$ cat config.mk
export PLATFORM = asap7
export DESIGN_NAME = i2c_master_ctrl
export DESIGN_NICKNAME = d
export VERILOG_FILES = /design/src/rtl/i2c_pkg.sv /design/src/rtl/i2c_tick_gen.sv /design/src/rtl/i2c_master_ctrl.sv
export SDC_FILE = /design/constraint.sdc
export NUM_CORES = 1
export LEC_CHECK = 0
export BUFFER_PORTS_ARGS = -buffer_cell BUFx2_ASAP7_75t_R
export CAP_MARGIN = 20
export CORE_MARGIN = 1
export CORE_UTILIZATION = 45
export CORNER = WC
export DETAILED_ROUTE_END_ITERATION = 10
export GPL_TIMING_DRIVEN = 0
export PLACE_DENSITY = 0.66
export SYNTH_ARGS = -nofsm -noshare
export SYNTH_HDL_FRONTEND = slang
export SYNTH_SLANG_ARGS = --single-unit
export TNS_END_PERCENT = 30
$ cat constraint.sdc
# times in ps, capacitances in fF
create_clock -name CLK -period 755 [get_ports CLK]
set_clock_uncertainty 5 [all_clocks]
set_input_delay 75.5 -clock CLK [delete_from_list [all_inputs] [get_ports CLK]]
set_output_delay 75.5 -clock CLK [all_outputs]
set_load 2 [all_outputs]
$ cat src/rtl/i2c_pkg.sv
// Shared constants for the single-master I2C initiator: FSM state codes,
// byte-slot indices and default parameters.
package i2c_pkg;

  localparam int         QUARTER_DEFAULT = 62;
  localparam logic [6:0] DEFAULT_DEV_ID  = 7'd5;

  localparam logic [3:0] S_IDLE    = 4'd0;
  localparam logic [3:0] S_START_A = 4'd1;
  localparam logic [3:0] S_START_B = 4'd2;
  localparam logic [3:0] S_BIT_Q0  = 4'd3;
  localparam logic [3:0] S_BIT_Q1  = 4'd4;
  localparam logic [3:0] S_BIT_Q2  = 4'd5;
  localparam logic [3:0] S_BIT_Q3  = 4'd6;
  localparam logic [3:0] S_STOP_A  = 4'd7;
  localparam logic [3:0] S_STOP_B  = 4'd8;
  localparam logic [3:0] S_STOP_C  = 4'd9;
  localparam logic [3:0] S_DONE    = 4'd10;

  localparam logic [1:0] BYTE_ADDR = 2'd0;
  localparam logic [1:0] BYTE_DATA = 2'd2;

endpackage

$ cat src/rtl/i2c_tick_gen.sv
// Quarter-period timebase: one-cycle tick on the last cycle of every quarter
// while enabled; the counter sits at zero whenever disabled.
module i2c_tick_gen #(
  parameter int QUARTER = 62
) (
  input  logic CLK,
  input  logic Reset,
  input  logic en_i,
  output logic tick_o
);

  localparam int CW = (QUARTER > 1) ? $clog2(QUARTER) : 1;

  logic [CW-1:0] cnt_q, cnt_d;

  assign tick_o = en_i && (cnt_q == CW'(QUARTER - 1));

  always_comb begin
    if (!en_i || tick_o) cnt_d = '0;
    else                 cnt_d = cnt_q + 1'b1;
  end

  always_ff @(posedge CLK) begin
    if (!Reset) cnt_q <= '0;
    else        cnt_q <= cnt_d;
  end

endmodule

$ cat src/rtl/i2c_master_ctrl.sv
// Single-master I2C initiator: START, {DevID,RW}, RegAddr, one data byte
// (write or read, no repeated START), STOP. Each FSM state lasts one quarter.
module i2c_master_ctrl
  import i2c_pkg::*;
#(
  parameter int QUARTER = QUARTER_DEFAULT
) (
  input  logic       CLK,
  input  logic       Reset,
  input  logic       iStart,
  input  logic       iRW,
  input  logic [6:0] iDevID,
  input  logic [7:0] iRegAddr,
  input  logic [7:0] iWData,
  input  logic       iSDA,
  output logic       SCL,
  output logic       oSDA,
  output logic [7:0] oRData,
  output logic       oBusy,
  output logic       oDone,
  output logic       oAckErr
);

  logic [3:0] state_q, state_d;
  logic [7:0] shift_q, shift_d;
  logic [3:0] bit_cnt_q, bit_cnt_d;
  logic [1:0] byte_q, byte_d;
  logic       rw_q, rw_d;
  logic [6:0] dev_q, dev_d;
  logic [7:0] reg_q, reg_d;
  logic [7:0] wdata_q, wdata_d;
  logic [7:0] rdata_q, rdata_d;
  logic       ack_err_q, ack_err_d;

  logic busy, accept, tick, ninth, reading, bit_val;

  assign busy    = (state_q != S_IDLE) && (state_q != S_DONE);
  assign accept  = iStart && !busy;
  assign ninth   = (bit_cnt_q == 4'd0);
  assign reading = rw_q && (byte_q == BYTE_DATA);
  // Master releases SDA for every 9th bit and for all bits of the read byte.
  assign bit_val = (ninth || reading) ? 1'b1 : shift_q[7];

  i2c_tick_gen #(.QUARTER(QUARTER)) u_tick (
    .CLK    (CLK),
    .Reset  (Reset),
    .en_i   (busy),
    .tick_o (tick)
  );

  always_comb begin
    // NOTE: every next-state signal gets its hold value first, so no path leaves one unassigned (no latches).
    state_d   = state_q;
    shift_d   = shift_q;
    bit_cnt_d = bit_cnt_q;
    byte_d    = byte_q;
    rw_d      = rw_q;
    dev_d     = dev_q;
    reg_d     = reg_q;
    wdata_d   = wdata_q;
    rdata_d   = rdata_q;
    ack_err_d = ack_err_q;
    case (state_q)
      S_IDLE, S_DONE: begin
        if (accept) begin
          state_d   = S_START_A;
          rw_d      = iRW;
          dev_d     = iDevID;
          reg_d     = iRegAddr;
          wdata_d   = iWData;
          ack_err_d = 1'b0;
        end else if (state_q == S_DONE) begin
          state_d = S_IDLE;
        end
      end
      S_START_A: if (tick) state_d = S_START_B;
      S_START_B: if (tick) begin
        state_d   = S_BIT_Q0;
        bit_cnt_d = 4'd8;
        shift_d   = {dev_q, rw_q};
        byte_d    = BYTE_ADDR;
      end
      S_BIT_Q0: if (tick) state_d = S_BIT_Q1;
      S_BIT_Q1: if (tick) state_d = S_BIT_Q2;
      S_BIT_Q2: if (tick) begin
        state_d = S_BIT_Q3;
        if (!ninth && reading)       shift_d   = {shift_q[6:0], iSDA};
        else if (ninth && !reading && iSDA) ack_err_d = 1'b1;
      end
      S_BIT_Q3: if (tick) begin
        if (!ninth) begin
          state_d   = S_BIT_Q0;
          bit_cnt_d = bit_cnt_q - 4'd1;
          if (!reading) shift_d = {shift_q[6:0], 1'b0};
        end else begin
          if (reading) rdata_d = shift_q;
          if (ack_err_q || byte_q == BYTE_DATA) begin
            state_d = S_STOP_A;
          end else begin
            state_d   = S_BIT_Q0;
            bit_cnt_d = 4'd8;
            byte_d    = byte_q + 2'd1;
            shift_d   = (byte_q == BYTE_ADDR) ? reg_q : wdata_q;
          end
        end
      end
      S_STOP_A: if (tick) state_d = S_STOP_B;
      S_STOP_B: if (tick) state_d = S_STOP_C;
      S_STOP_C: if (tick) state_d = S_DONE;
      default:  state_d = S_IDLE;
    endcase
  end

  always_comb begin
    SCL  = 1'b1;
    oSDA = 1'b1;
    case (state_q)
      S_START_A: begin SCL = 1'b1; oSDA = 1'b0;    end
      S_START_B: begin SCL = 1'b0; oSDA = 1'b0;    end
      S_BIT_Q0:  begin SCL = 1'b0; oSDA = bit_val; end
      S_BIT_Q1:  begin SCL = 1'b1; oSDA = bit_val; end
      S_BIT_Q2:  begin SCL = 1'b1; oSDA = bit_val; end
      S_BIT_Q3:  begin SCL = 1'b0; oSDA = bit_val; end
      S_STOP_A:  begin SCL = 1'b0; oSDA = 1'b0;    end
      S_STOP_B:  begin SCL = 1'b1; oSDA = 1'b0;    end
      default:   begin SCL = 1'b1; oSDA = 1'b1;    end
    endcase
  end

  // NOTE: state registers use non-blocking assignments so all flops update together at the edge.
  always_ff @(posedge CLK) begin
    if (!Reset) begin
      state_q   <= S_IDLE;
      shift_q   <= '0;
      bit_cnt_q <= '0;
      byte_q    <= BYTE_ADDR;
      rw_q      <= 1'b0;
      dev_q     <= DEFAULT_DEV_ID;
      reg_q     <= '0;
      wdata_q   <= '0;
      rdata_q   <= '0;
      ack_err_q <= 1'b0;
    end else begin
      state_q   <= state_d;
      shift_q   <= shift_d;
      bit_cnt_q <= bit_cnt_d;
      byte_q    <= byte_d;
      rw_q      <= rw_d;
      dev_q     <= dev_d;
      reg_q     <= reg_d;
      wdata_q   <= wdata_d;
      rdata_q   <= rdata_d;
      ack_err_q <= ack_err_d;
    end
  end

  assign oRData  = rdata_q;
  assign oBusy   = busy;
  assign oDone   = (state_q == S_DONE);
  assign oAckErr = ack_err_q;

endmodule
==> results.md, run 1 <==
- The H-tree was split into 3 levels.
- The total vias in the final route is 3530.
- The flow ran to the end, and the final reports show no timing, DRC or antenna violations.
- The final-stage net count is 455.
- The first global-routing pass estimated 1490 µm of wire.
- The placement row count is 38.
- Derived from the worst setup path, the maximum achievable clock frequency is 1.769 GHz.
- The class of the tightest hold or removal check is primary input to register.
- The layout cell share with drive strength beyond 1 is 50.00%.
- The number of clock buffers added by TritonCTS is 9.
- The detail route stage leaves a number of antenna-violating nets equal to 0.
- In this run the top signal layer used is M5.
- The final sum of negative setup slack is 0 ps.
- For this design, the CTS-stage hold fixing added 0 buffers.
- The tool flagged a number of max-cap violations equal to 0.
- For this design the ratio of total power to cell area is 3421 nW/µm².
- Detailed placement ended at an HPWL of 717.8 µm.
- The count of buffers added on input and output ports is 40.
- Setup repair after global routing left no endpoint under its margin.
- The max-slew violation count is 0.
- In this run the count of I/O pins placed on the die edge is 41.
- The initial standard-cell utilization of the core is 45.85%.
- Entering global routing, the biggest net connects 12 pins.
- The number of nets in the synthesized netlist is 404.
- The type of the setup path with the least slack is register to primary output.
- After detailed routing, the average wire length per cell comes to 1.815 µm.
- The final hold violation count is 0.
- In this run the static leakage power is 0.7864 µW.
- The maximum VDD drop is 1.592 mV.
- The routed length on M2 is 382 µm.
- The average cell area after synthesis is 0.1290 µm².
- After the first detailed-routing iteration, the DRC count stood at 88.
- The worst path required time is 675 ps.
- Clock tree synthesis selected as its root buffer the cell BUFx2_ASAP7_75t_R.
- The instance area after placement is 53.65 µm².
- The number of global-route vias before repair is 3244.
- The total track usage is 7.687%.
- The worst stage delay on the critical path is 113 ps.
- The residual DRC count is 0.
- The total of cells resized after clock tree synthesis is 0.
- The global placer's final weighted congestion is 0.5734.
- The final core area utilization is 52.98%.
- Summed over all layers, the global routing overflow is 0.
- The area of the die is 153.3 µm².
- Counting every sink on the clock net gives 57.
- Walking the worst path, the cells encountered are BUFx2, OR3x1, AO32x1, AO32x1, AOI22x1, BUFx2.
- The total inserted antenna cells is 0.
- The endpoint class of the critical path is a primary output.
- Compared with the post-synthesis result, the final layout area differs by 15.54%.
- The minimum period implied by the final worst setup slack is 565.3 ps.
- The post-synthesis sequential element count is 57.
- Setup violations remaining at the end of the flow were counted as 0.
- Final hold analysis gives a worst-case slack of 38.64 ps.
- The post-CTS setup repair buffer count is 0.
- The cell type of the slowest stage on the worst timing path is DFFHQNx1_ASAP7_75t_R.
- Of all flip-flops after synthesis, the portion carrying an async set or reset was 0%.
- The design draws 191.8 µW.
- Summed over all layers, the routed wires come to 922 µm.
- The transition time at the pin with the least slew margin is 130.8 ps.
- The finished cells cover 56.06 µm².
- The first detailed-routing pass ran for 4 iterations.
- The amount of wire on M3 after detailed routing is 433 µm.
- The synthesized netlist occupies a cell area of 48.52 µm².
- The core region area is 105.8 µm².
- The filler cell count is 578.
- The count of buffer and inverter cells on the critical path is 2.
- The distinct cell type count after synthesis is 41.
- The remaining max-slew budget at the tightest pin is 59.14%.
- The deepest clock path buffer count is 2.
- The Yosys warning count is 1.
- After synthesis, flip-flops and latches occupy 34.25% of the total area.
- After detailed routing, the number of vias per cell comes to 6.949.
- The period utilization is 74.88%.
- The startpoint type of the worst setup path is a register.
- The cell count after synthesis is 376.
- The clock insertion delay at the later pin of the skew report is 97 ps.
- Summed over all nets, wire length on M4 after detailed routing comes to 67 µm.
- The TritonCTS clock tree is done.
- Clock-pin slew was measured on the worst setup and hold paths at 54 ps.
- Measured along the x axis, the die boundary spans 12.38 µm.
- At the worst endpoint, the arrival time is 485 ps.
- In this run the worst path has a maximum fanout of 10.
- The most frequently used flop master after synthesis is DFFHQNx1_ASAP7_75t_R.
- The family with the most delay on the worst path is compound AO/OA/AOI/OAI gates.
- The vertical extent of the die is 12.38 µm.
[area by class of cell]
cell class / instances / area, µm² / area share (%)
Clock buffer: 14 / 2.202 / 3.927
Clock inverter: 2 / 0.2041 / 0.3641
Sequential cell: 57 / 16.62 / 29.65
Timing Repair Buffer: 40 / 2.916 / 5.202
Buffer: 66 / 5.817 / 10.38
Tap cell: 76 / 2.216 / 3.953
Inverter: 38 / 1.720 / 3.069
Multi-Input combinational cell: 215 / 24.36 / 43.46
[state kept, by name, indices dropped and copies added, names as in the netlist]
| signal | cells |
|---|---|
| oRData | 8 |
| u_tick.cnt_q | 6 |
| byte_q | 2 |
| reg_q | 8 |
| wdata_q | 8 |
| oAckErr | 1 |
| state_q | 4 |
| rw_q | 1 |
| bit_cnt_q | 4 |
| dev_q | 7 |
| shift_q | 8 |
[worst register-to-register path, stage by stage, from the launching register on]
cell and delay (ps):
DFFHQNx1_ASAP7_75t_R 115, AND4x2_ASAP7_75t_R 79, AND5x2_ASAP7_75t_R 84, AND4x1_ASAP7_75t_R 61, BUFx6f_ASAP7_75t_R 38, BUFx12f_ASAP7_75t_R 29, NAND2x1_ASAP7_75t_R 12, OA211x2_ASAP7_75t_R 54
BUFx6f_ASAP7_75t_R 27
[metrics by stage]
stage	setup WS [ps]	cells
final	189.7	508
after global routing	171.6	508
after CTS	190.7	508
after detailed placement	263.8	492
after global placement	267.1	492
after floorplan	294.6	376
[worst paths after layout]
check | endpoint | depth (start not counted) | start | slack, ps
hold reg to reg | u_tick.cnt_q[2] | 2 | u_tick.cnt_q[2] | 99
hold / removal | state_q[1] | 3 | Reset | 39
setup / recovery | oSDA | 6 | byte_q[1] | 190
setup reg to reg | oRData[6] | 8 | bit_cnt_q[0] | 253
[cell families (layout without fill, tap and decap cells)]
group	after synthesis	after routing	share of synthesized area (%)
and+or+nand+nor	93	93	18.72
AOI/OAI and AO/OA	119	119	30.47
buffers and inverters	104	160	15.53
xor gates and xnor gates	3	3	1.022
DFF	57	57	34.25
[layer usage]
| layer | GRT usage (%) | vias up |
|---|---|---|
| M6 | 0 | 0 |
| M4 | 2.026 | 39 |
| M3 | 14.76 | 178 |
| M2 | 17.57 | 1909 |
| M5 | 3.375 | 0 |
| M1 | - | 1404 |
| M7 | 0 | - |
[layout by cell type (no fill, tap or decap), drive strengths merged, types with 8 or more instances in the layout]
cell    Yosys  routed
AND2       12      12
AO21       28      28
AO31        8       8
OA211      44      44
BUF        66     120
DFFHQN     57      57
NAND2      33      33
OAI21      11      11
INV        38      40
AND3       13      13
AO222       8       8
OR3        10      10
[Yosys cell counts, types with 2 or more instances]
cell type             instances  area, µm²
DFFHQNx1_ASAP7_75t_R         57      16.62
OA211x2_ASAP7_75t_R          44      5.132
BUFx2_ASAP7_75t_R            35      2.552
INVx1_ASAP7_75t_R            35      1.531
NAND2x1_ASAP7_75t_R          33      2.887
AO21x1_ASAP7_75t_R           28      2.449
BUFx3_ASAP7_75t_R            21      1.837
AND2x2_ASAP7_75t_R           12      1.050
AND3x1_ASAP7_75t_R           12      1.050
OAI21x1_ASAP7_75t_R          11      1.283
OR3x1_ASAP7_75t_R            10     0.8748
AO222x2_ASAP7_75t_R           8      1.400
AO31x2_ASAP7_75t_R            8      1.866
OA21x2_ASAP7_75t_R            7     0.7144
AND5x1_ASAP7_75t_R            5     0.5832
BUFx4f_ASAP7_75t_R            5     0.5832
AO32x1_ASAP7_75t_R            4     0.4666
BUFx6f_ASAP7_75t_R            4     0.5832
NOR2x1_ASAP7_75t_R            4     0.3499
OR4x1_ASAP7_75t_R             4     0.4082
AND4x1_ASAP7_75t_R            3     0.3062
AOI21x1_ASAP7_75t_R           2     0.2333
INVx2_ASAP7_75t_R             2     0.1166
NAND3x1_ASAP7_75t_R           2     0.3208
OA31x2_ASAP7_75t_R            2     0.4374
OR2x2_ASAP7_75t_R             2     0.1750
XOR2x2_ASAP7_75t_R            2     0.3208
[power by group]
part	switching [µW]	internal (µW)	total, µW
registers	3.14	76.8	80.0
clock network	28.8	45.6	74.4
logic	16.6	20.1	37.3
total	48.5	142	192
Note: power is estimated with default switching activity, not from simulation.
==> inputs of run 2 (changes only) <==
Settings changed: PLACE_DENSITY 0.66 to 0.68.
Clock period 755 ps to 495 ps, I/O delays scaled along.
==> run 2 against run 1 <==
Against the previous run:
- the run now ends with setup timing unresolved
- via count rose by 0.31%
- flip-flop and latch count unchanged
- design area is 1.1% higher
- sequential share of layout area fell by 0.32 points
==> results.md, run 2 (synthesized netlist as in run 1, its figures left out) <==
- The area of the multi-input gates is 24.57 µm² (+0.84%).
- The core region area is 105.8 µm² (unchanged).
- The filler cell count is 591 (+2.2%).
- The total vias in the final route came to 3541 (+0.31%).
- TritonCTS built the clock tree.
- The count of input and output buffers is 40 (unchanged).
- The number of stages on the worst hold path came to 3 (unchanged).
- The instance area after placement was 53.65 µm² (unchanged).
- The maximum VDD drop is 1.595 mV (+0.19%).
- The switching fraction of total power is 25.93% (+0.62 points).
- The maximum net fanout on the critical path was 10 (unchanged).
- The deepest level of the CTS H-tree is 3 (unchanged).
- The mean routed wirelength per cell is 1.807 µm (-0.46%).
- The total inserted antenna cells is 0 (unchanged).
- The number of detailed-route iterations in the first pass is 2 (-2).
- The source of the worst hold timing path is iDevID[0].
- The worst setup path is of the register to register kind.
- The reg2reg setup slack came to -0.6 ps (-253 ps).
- The largest net degree at the start of global routing is 11 (-1).
- The HPWL reported at the end of detailed placement is 710.7 µm (-0.99%).
- The DRC violation total after the first TritonRoute iteration is 87 (-1.1%).
- The beginning of the worst register-to-register path is bit_cnt_q[0].
- The global placer's final weighted congestion is 0.5743 (+0.16%).
- The remaining max-slew budget at the tightest pin came to 59.08% (about the same).
- The worst path required time came to 586 ps (-88 ps).
- The switching power total was 71.39 µW (+47%).
- The worst setup path is launched from a register.
- The clock insertion delay at the later pin of the skew report came to 97 ps (about the same).
- The layout cell share with drive strength beyond 1 was 51.70% (+1.7 points).
- The final-stage net count is 464 (+2.0%).
- The cell count after placement is 492 (unchanged).
- The overall power of the completed layout is 275.4 µW (+44%).
- The residual DRC count is 0 (unchanged).
- The count of max-cap constraint violations is 0 (unchanged).
- The placement row count is 38 (unchanged).
- The number of endpoints failing setup at the final stage is 2 (+2).
- The final standard cell count with taps included and fillers excluded is 517 (+1.8%).
- The top-level I/O count is 41 (unchanged).
- The final reports fail on setup timing.
- The run finished, with violations left.
- The share of total power in combinational logic is 20.6% (+1.2 points).
- The final hold violation count is 0 (unchanged).
- The total track usage is 7.778% (+0.091 points).
- The final design area excluding fillers came to 56.67 µm² (+1.1%).
- The horizontal extent of the die was 12.38 µm (unchanged).
- The sink count of the clock tree was 57 (unchanged).
- The clock network power share is 35.1% (-3.7 points).
- The clock-pin slew on the worst setup and hold paths was 48 ps (-5 ps).
- The sum of routed wire length over all layers is 934 µm (+1.3%).
- The transition time at the pin with the least slew margin is 130.9 ps (+0.1764 ps).
- The area of the die was 153.3 µm² (unchanged).
- The vertical extent of the die came to 12.38 µm (unchanged).
- The leakage power figure is 0.8034 µW (+2.2%).
- The amount of wire on M3 after detailed routing is 436 µm (+0.69%).
- The register area was 16.62 µm² (unchanged).
- The most frequent standard cell in the layout excluding fill and tap cells is BUFx2_ASAP7_75t_R.
- After layout, the worst path uses 100.1% of the clock period.
- The sequential fraction of design power is 44.3% (+2.6 points).
- Based on the critical path, the design can be clocked at up to 2.018 GHz.
- The worst-case reg-to-reg path depth is 9 (+1).
- The class of the tightest hold or removal check is primary input to register.
- The post-layout worst setup margin is -0.5759 ps (-190.3 ps).
- The max-slew violation count was 0 (unchanged).
- The end of the worst hold path is dev_q[0].
- The relative area change from synthesis to final layout is 16.80%.
- Setup repair after global routing could not meet its margin everywhere.
- The deepest clock path buffer count came to 2 (unchanged).
- The wire length on M4 is 77 µm (+15%).
- The library cells used most frequently in the layout, excluding fill and tap cells, are 87 x BUFx2_ASAP7_75t_R, 57 x DFFHQNx1_ASAP7_75t_R, 44 x OA211x2_ASAP7_75t_R.
- The arrival time of data at the critical path endpoint came to 587 ps (+102 ps).
- The global-route wire length before repair is 1511 µm (+1.4%).
- The overall overflow remaining after global route is 0 (unchanged).
- The internal cell power came to 203.2 µW (+43%).
- The clock root buffer is BUFx2_ASAP7_75t_R.
- The routed via count divided by cell count came to 6.849 (-1.4%).
- The number of routed nets with antenna violations is 0 (unchanged).
- The number of buffers inserted during clock tree synthesis is 9 (unchanged).
- The minimum period implied by the final worst setup slack is 495.6 ps.
- The number of global-route vias before repair was 3233 (-0.34%).
- The final sum of negative setup slack came to -1.066 ps (-1.066 ps).
- The power density over the cells is 4859 nW/µm² (+42%).
- The initial standard-cell utilization of the core is 45.85% (unchanged).
- The reg-to-reg critical path endpoint is oRData[5].
- The routed length on M2 was 385 µm (+0.79%).
- The worst setup path is captured at a register.
[run 2: changes by cell type in the layout (fill, tap and decap cells not counted), sizes merged]
cell | before | now
BUF | 120 | 130
INV | 40 | 39
[run 2: worst max-delay path by stage]
| stage | slack (ps) | endpoint | depth (start not counted) | from |
|---|---|---|---|---|
| finish | -0.6 | oRData[5] | 9 | bit_cnt_q[0] |
| global route | -8 | oSDA | 6 | bit_cnt_q[0] |
| CTS | 0.4 | oSDA | 6 | bit_cnt_q[0] |
| detailed placement | 8 | oRData[6] | 8 | bit_cnt_q[0] |
| global placement | 7 | oRData[5] | 8 | bit_cnt_q[0] |
| floorplan | 35 | oRData[5] | 8 | bit_cnt_q[0] |
[run 2: layer usage]
metal / part of all wire (%) / track usage (%) / up-vias
M1: - / - / 1422
M2: 41 / 17.94 / 1899
M3: 47 / 14.82 / 183
M4: 8.2 / 2.605 / 37
M5: 3.6 / 2.803 / 0
M6: 0 / 0 / 0
M7: 0 / 0 / -
[run 2: area by class of cell]
cell class                 count  share of cell area (%)
clock inverter                 1                  0.1801
buffer                        66                   10.47
tap                           76                   3.910
inverter                      38                   3.036
timing repair buffer          49                   6.380
clock buffer                  15                   3.344
sequential                    57                   29.33
multi-input combinational    215                   43.35
[run 2: through the flow]
stage	worst slack, ps	hold slack, ps	util [%]
after floorplan	34.64	72.02	-
after global placement	6.913	96.89	50.70
after detailed placement	7.825	98.52	50.70
after CTS	0.3922	9.965	53.04
after global routing	-8.297	5.051	53.55
final	-0.5759	12.53	53.55
[run 2: what timing repair did]
| item | 4_1_cts | 5_1_grt |
|---|---|---|
| pin swaps | 4 | 1 |
| setup buffers | 5 | 4 |
| gates resized for setup | 4 | 5 |
| setup endpoints to repair | 3 | 11 |
| endpoints found under the hold margin | 0 | 0 |
| hold buffers | 0 | 0 |
| cloned | 0 | 0 |
[run 2: power by group through the flow]
stage	Clock [µW]	Combinational [µW]	Sequential, µW
floorplan	0	47.4	126
global placement	0	55.9	127
detailed placement	0	56.4	127
CTS	97.5	56.6	122
global route	102	59.5	122
finish	96.6	56.7	122
[run 2: critical path, stage by stage (launching register included)]
cell	delay [ps]
DFFHQNx1_ASAP7_75t_R	100
BUFx3_ASAP7_75t_R	38
AND4x2_ASAP7_75t_R	59
AND5x2_ASAP7_75t_R	73
AND4x1_ASAP7_75t_R	61
BUFx6f_ASAP7_75t_R	38
BUFx12f_ASAP7_75t_R	29
NAND2x1_ASAP7_75t_R	11
OA211x2_ASAP7_75t_R	54
BUFx6f_ASAP7_75t_R	27
==> inputs of run 3 (changes only) <==
Settings changed: SYNTH_HIERARCHICAL set to 1, SYNTH_MINIMUM_KEEP_SIZE set to 0.
==> run 3 against run 2 <==
Against the previous run:
- the run still ends with setup timing unresolved
- synthesized area shrank 5.3%
- count of clock-buffer cells in the layout is the same
- design area shrank 4.3%
- routed wire length shrank 7.3%
- sequential power shrank 4%
- die area shrank 4.4%
- first-iteration DRC count shrank 8.0%
- via count shrank 6.8%
- synthesized cell count shrank 2.1%
- critical path type unchanged
- critical endpoint unchanged
==> results.md, run 3 <==
- The worst stage delay on the critical path is 91 ps (-10 ps).
- The number of detailed-route iterations in the first pass came to 4 (+2).
- The worst setup path is of the register to register kind.
- The final-stage net count is 452 (-2.6%).
- The final sum of negative setup slack was -305.9 ps (-304.8 ps).
- The Yosys warning count is 33 (+32).
- The reg2reg setup slack is -32 ps (-32 ps).
- The endpoint class of the critical path is a register.
- The final reports fail on setup timing.
- The library cells used most frequently in the layout, excluding fill and tap cells, are 103 x BUFx2_ASAP7_75t_R, 57 x DFFHQNx1_ASAP7_75t_R, 43 x OA211x2_ASAP7_75t_R.
- The clock-pin slew on the worst setup and hold paths is 47 ps (about the same).
- The placement row count was 37 (-2.6%).
- The clock network power share came to 40.2% (+5.1 points).
- The deepest level of the CTS H-tree is 3 (unchanged).
- The overall power of the completed layout was 261.1 µW (-5.2%).
- The count of max-cap constraint violations is 0 (unchanged).
- The clock insertion delay at the later pin of the skew report is 94 ps (-2 ps).
- The post-synthesis sequential element count is 57 (unchanged).
- The number of endpoints failing setup at the final stage is 26 (+24).
- The number of global-route vias before repair was 2997 (-7.3%).
- The most frequent standard cell in the layout excluding fill and tap cells is BUFx2_ASAP7_75t_R.
- The global-route wire length before repair was 1411 µm (-6.6%).
- The minimum period implied by the final worst setup slack is 527.2 ps (+31.62 ps).
- The global placer's final weighted congestion is 0.5445 (-5.2%).
- The area of the die is 146.5 µm² (-4.4%).
- The layout cell share with drive strength beyond 1 is 50.35% (-1.4 points).
- The total inserted antenna cells is 0 (unchanged).
- The share of total power in combinational logic was 15.0% (-5.6 points).
- The critical path goes through OR4x2, OR3x1, NOR2x2, NAND2x1, OR3x1, OR4x1, BUFx6f, BUFx12f, NAND2x2, OA211x2.
- The worst path required time is 561 ps (-25 ps).
- The cell type contributing the most total cell area after synthesis is DFFHQNx1_ASAP7_75t_R.
- The family with the most delay on the worst path is simple AND/OR/NAND/NOR gates.
- Setup repair after global routing could not meet its margin everywhere.
- The average cell area after synthesis is 0.1249 µm² (-3.2%).
- The switching power total is 61.36 µW (-14%).
- The relative area change from synthesis to final layout is 18.02%.
- The vertical extent of the die came to 12.11 µm (-2.2%).
- The post-synth net total came to 396 (-2.0%).
- The largest net degree at the start of global routing is 11 (unchanged).
- Clock tree synthesis selected as its root buffer the cell BUFx2_ASAP7_75t_R.
- The worst hold path belongs to the class primary input to register.
- The flow ran to the end, but the final reports show violations.
- The deepest clock path buffer count is 2 (unchanged).
- The filler cell count is 524 (-11%).
- The overall overflow remaining after global route is 0 (unchanged).
- The horizontal extent of the die came to 12.11 µm (-2.2%).
- The arrival time of data at the critical path endpoint is 594 ps (+6 ps).
- The mean routed wirelength per cell came to 1.722 µm (-4.7%).
- The count of input and output buffers was 40 (unchanged).
- The sink count of the clock tree was 57 (unchanged).
- The top-level I/O count is 41 (unchanged).
- The remaining max-slew budget at the tightest pin is 55.61% (-3.5 points).
- The number of routed nets with antenna violations came to 0 (unchanged).
- The residual DRC count came to 0 (unchanged).
- The cell count after synthesis is 368 (-2.1%).
- The transition time at the pin with the least slew margin was 142.0 ps (+11.10 ps).
- The period utilization came to 106.5% (+6.4 points).
- The initial standard-cell utilization of the core is 45.80% (-0.052 points).
- The core region area is 100.3 µm² (-5.2%).
- The register area share after synthesis is 36.17% (+1.9 points).
- STA classifies the critical path startpoint as a register.
- The final core area utilization is 54.05% (+0.50 points).
- The power density over the cells came to 4814 nW/µm² (-0.93%).
- The most frequently used flop master after synthesis is DFFHQNx1_ASAP7_75t_R.
- The distinct cell type count after synthesis is 33 (-20%).
- The final hold violation count came to 0 (unchanged).
- The cell type of the slowest stage on the worst timing path is DFFHQNx1_ASAP7_75t_R.
- The share of async-settable or async-resettable flops after synthesis was 0% (unchanged).
- The leakage power figure came to 0.7977 µW (-0.70%).
- The sum of routed wire length over all layers is 866 µm (-7.3%).
- The DRC violation total after the first TritonRoute iteration is 80 (-8.0%).
- The maximum clock rate was 1.897 GHz (-6.0%).
- By area the synthesized netlist is led by DFFHQNx1_ASAP7_75t_R 36%, OA211x2_ASAP7_75t_R 11%, NAND2x1_ASAP7_75t_R 8.6%.
- The routed via count divided by cell count is 6.559 (-4.2%).
- The sequential fraction of design power was 44.8% (+0.5 points).
- The maximum net fanout on the critical path is 8 (-2).
- The total track usage is 7.387% (-0.39 points).
- The TritonCTS clock tree is done.
- Sorting the synthesized cells by how often they occur yields 57 x DFFHQNx1_ASAP7_75t_R, 47 x BUFx2_ASAP7_75t_R, 45 x NAND2x1_ASAP7_75t_R, 43 x OA211x2_ASAP7_75t_R, 40 x INVx1_ASAP7_75t_R.
- The cell that appears most often on the critical path is OR3x1_ASAP7_75t_R.
- The count of buffer and inverter cells on the critical path came to 2 (-2).
- The cell count after placement is 482 (-2.0%).
- The leading cell type by number of instances after synthesis is DFFHQNx1_ASAP7_75t_R.
- The final hold slack is 9.369 ps (-3.161 ps).
- The internal cell power is 198.9 µW (-2.1%).
- The maximum VDD drop is 1.532 mV (-4.0%).
- The post-layout worst setup margin came to -32.20 ps (-31.62 ps).
- The share of Yosys cell area claimed by the top area cell type is 36.17% (+1.9 points).
- The total vias in the final route was 3299 (-6.8%).
- The number of buffers inserted during clock tree synthesis is 9 (unchanged).
- The final standard cell count with taps included and fillers excluded is 503 (-2.7%).
- The HPWL reported at the end of detailed placement was 629.9 µm (-11%).
- The max-slew violation count came to 0 (unchanged).
- The switching fraction of total power is 23.50% (-2.4 points).
- The netlist area before placement came to 45.96 µm² (-5.3%).
[run 3: cell count changes in the layout (fill, tap and decap cells not counted), moves of 3 or more]
cell                 before  now
BUFx3_ASAP7_75t_R        27    2
BUFx2_ASAP7_75t_R        87  103
BUFx6f_ASAP7_75t_R        5   12
AND2x2_ASAP7_75t_R       12    5
XNOR2x2_ASAP7_75t_R       0    3
AND5x1_ASAP7_75t_R        5    0
AND3x1_ASAP7_75t_R       11    7
AOI21x1_ASAP7_75t_R       2    5
NAND2x1_ASAP7_75t_R      32   42
AO21x1_ASAP7_75t_R       28   24
INVx1_ASAP7_75t_R        35   38
BUFx4f_ASAP7_75t_R        6    1
AO31x2_ASAP7_75t_R        8    0
[run 3: area by class of cell]
class / instances / area, µm² / share of cell area (%)
buffer: 53 / 4.928 / 9.086
clock inverter: 1 / 0.07290 / 0.1344
clock buffer: 15 / 2.129 / 3.925
tap: 74 / 2.158 / 3.978
sequential: 57 / 16.62 / 30.65
multi-input combinational: 205 / 22.09 / 40.73
timing repair buffer: 56 / 4.301 / 7.930
inverter: 42 / 1.939 / 3.575
[run 3: logic make-up (layout without fill, tap and decap cells)]
| group | Yosys count | after routing | synth area share (%) |
|---|---|---|---|
| flops | 57 | 57 | 36.17 |
| buf+inv | 106 | 167 | 16.59 |
| xor+xnor | 5 | 5 | 1.745 |
| simple gates | 92 | 92 | 18.53 |
| compound gates | 108 | 108 | 26.97 |
[run 3: metal layers]
layer	track usage [%]	vias up	routed length (µm)
M5	2.208	0	21
M1	-	1345	-
M6	0	0	0
M4	2.783	27	76
M3	14.10	168	412
M2	17.09	1759	356
M7	0	-	0
[run 3: final timing paths]
kind | start | end | cells past startpoint
hold reg to reg | bit_cnt_q[2] | bit_cnt_q[2] | 2
setup / recovery | u_tick/cnt_q[2] | oRData[5] | 10
setup reg to reg | u_tick/cnt_q[2] | oRData[5] | 10
hold / removal | Reset | u_tick/cnt_q[0] | 3
[run 3: power by group through the flow]
stage	clock, µW	combinational, µW	sequential [µW]
finish	105	39.1	117
CTS	106	39.0	117
global placement	0	37.6	122
floorplan	0	30.6	121
detailed placement	0	37.8	122
global route	110	41.1	117
[run 3: worst register-to-register path: stages (launching register included)]
cell,delay [ps]
DFFHQNx1_ASAP7_75t_R,91
OR4x2_ASAP7_75t_R,78
OR3x1_ASAP7_75t_R,58
NOR2x2_ASAP7_75t_R,21
NAND2x1_ASAP7_75t_R,19
OR3x1_ASAP7_75t_R,51
OR4x1_ASAP7_75t_R,60
BUFx6f_ASAP7_75t_R,39
BUFx12f_ASAP7_75t_R,31
NAND2x2_ASAP7_75t_R,13
OA211x2_ASAP7_75t_R,40
[run 3: stage by stage]
| step | instance area [µm²] | worst slack (ps) |
|---|---|---|
| CTS | 54.41 | -44.92 |
| finish | 54.24 | -32.20 |
| detailed placement | 51.55 | -111.2 |
| global route | 54.24 | -46.40 |
| global placement | 51.55 | -112.7 |
| floorplan | 46.48 | -80.18 |
[run 3: timing repair]
action	4_1_cts	5_1_grt
setup endpoints to repair	26	26
gates cloned	1	1
resized for setup	7	5
endpoints found under the hold margin	1	0
hold buffers	1	0
setup buffers	12	1
pin swaps	14	11
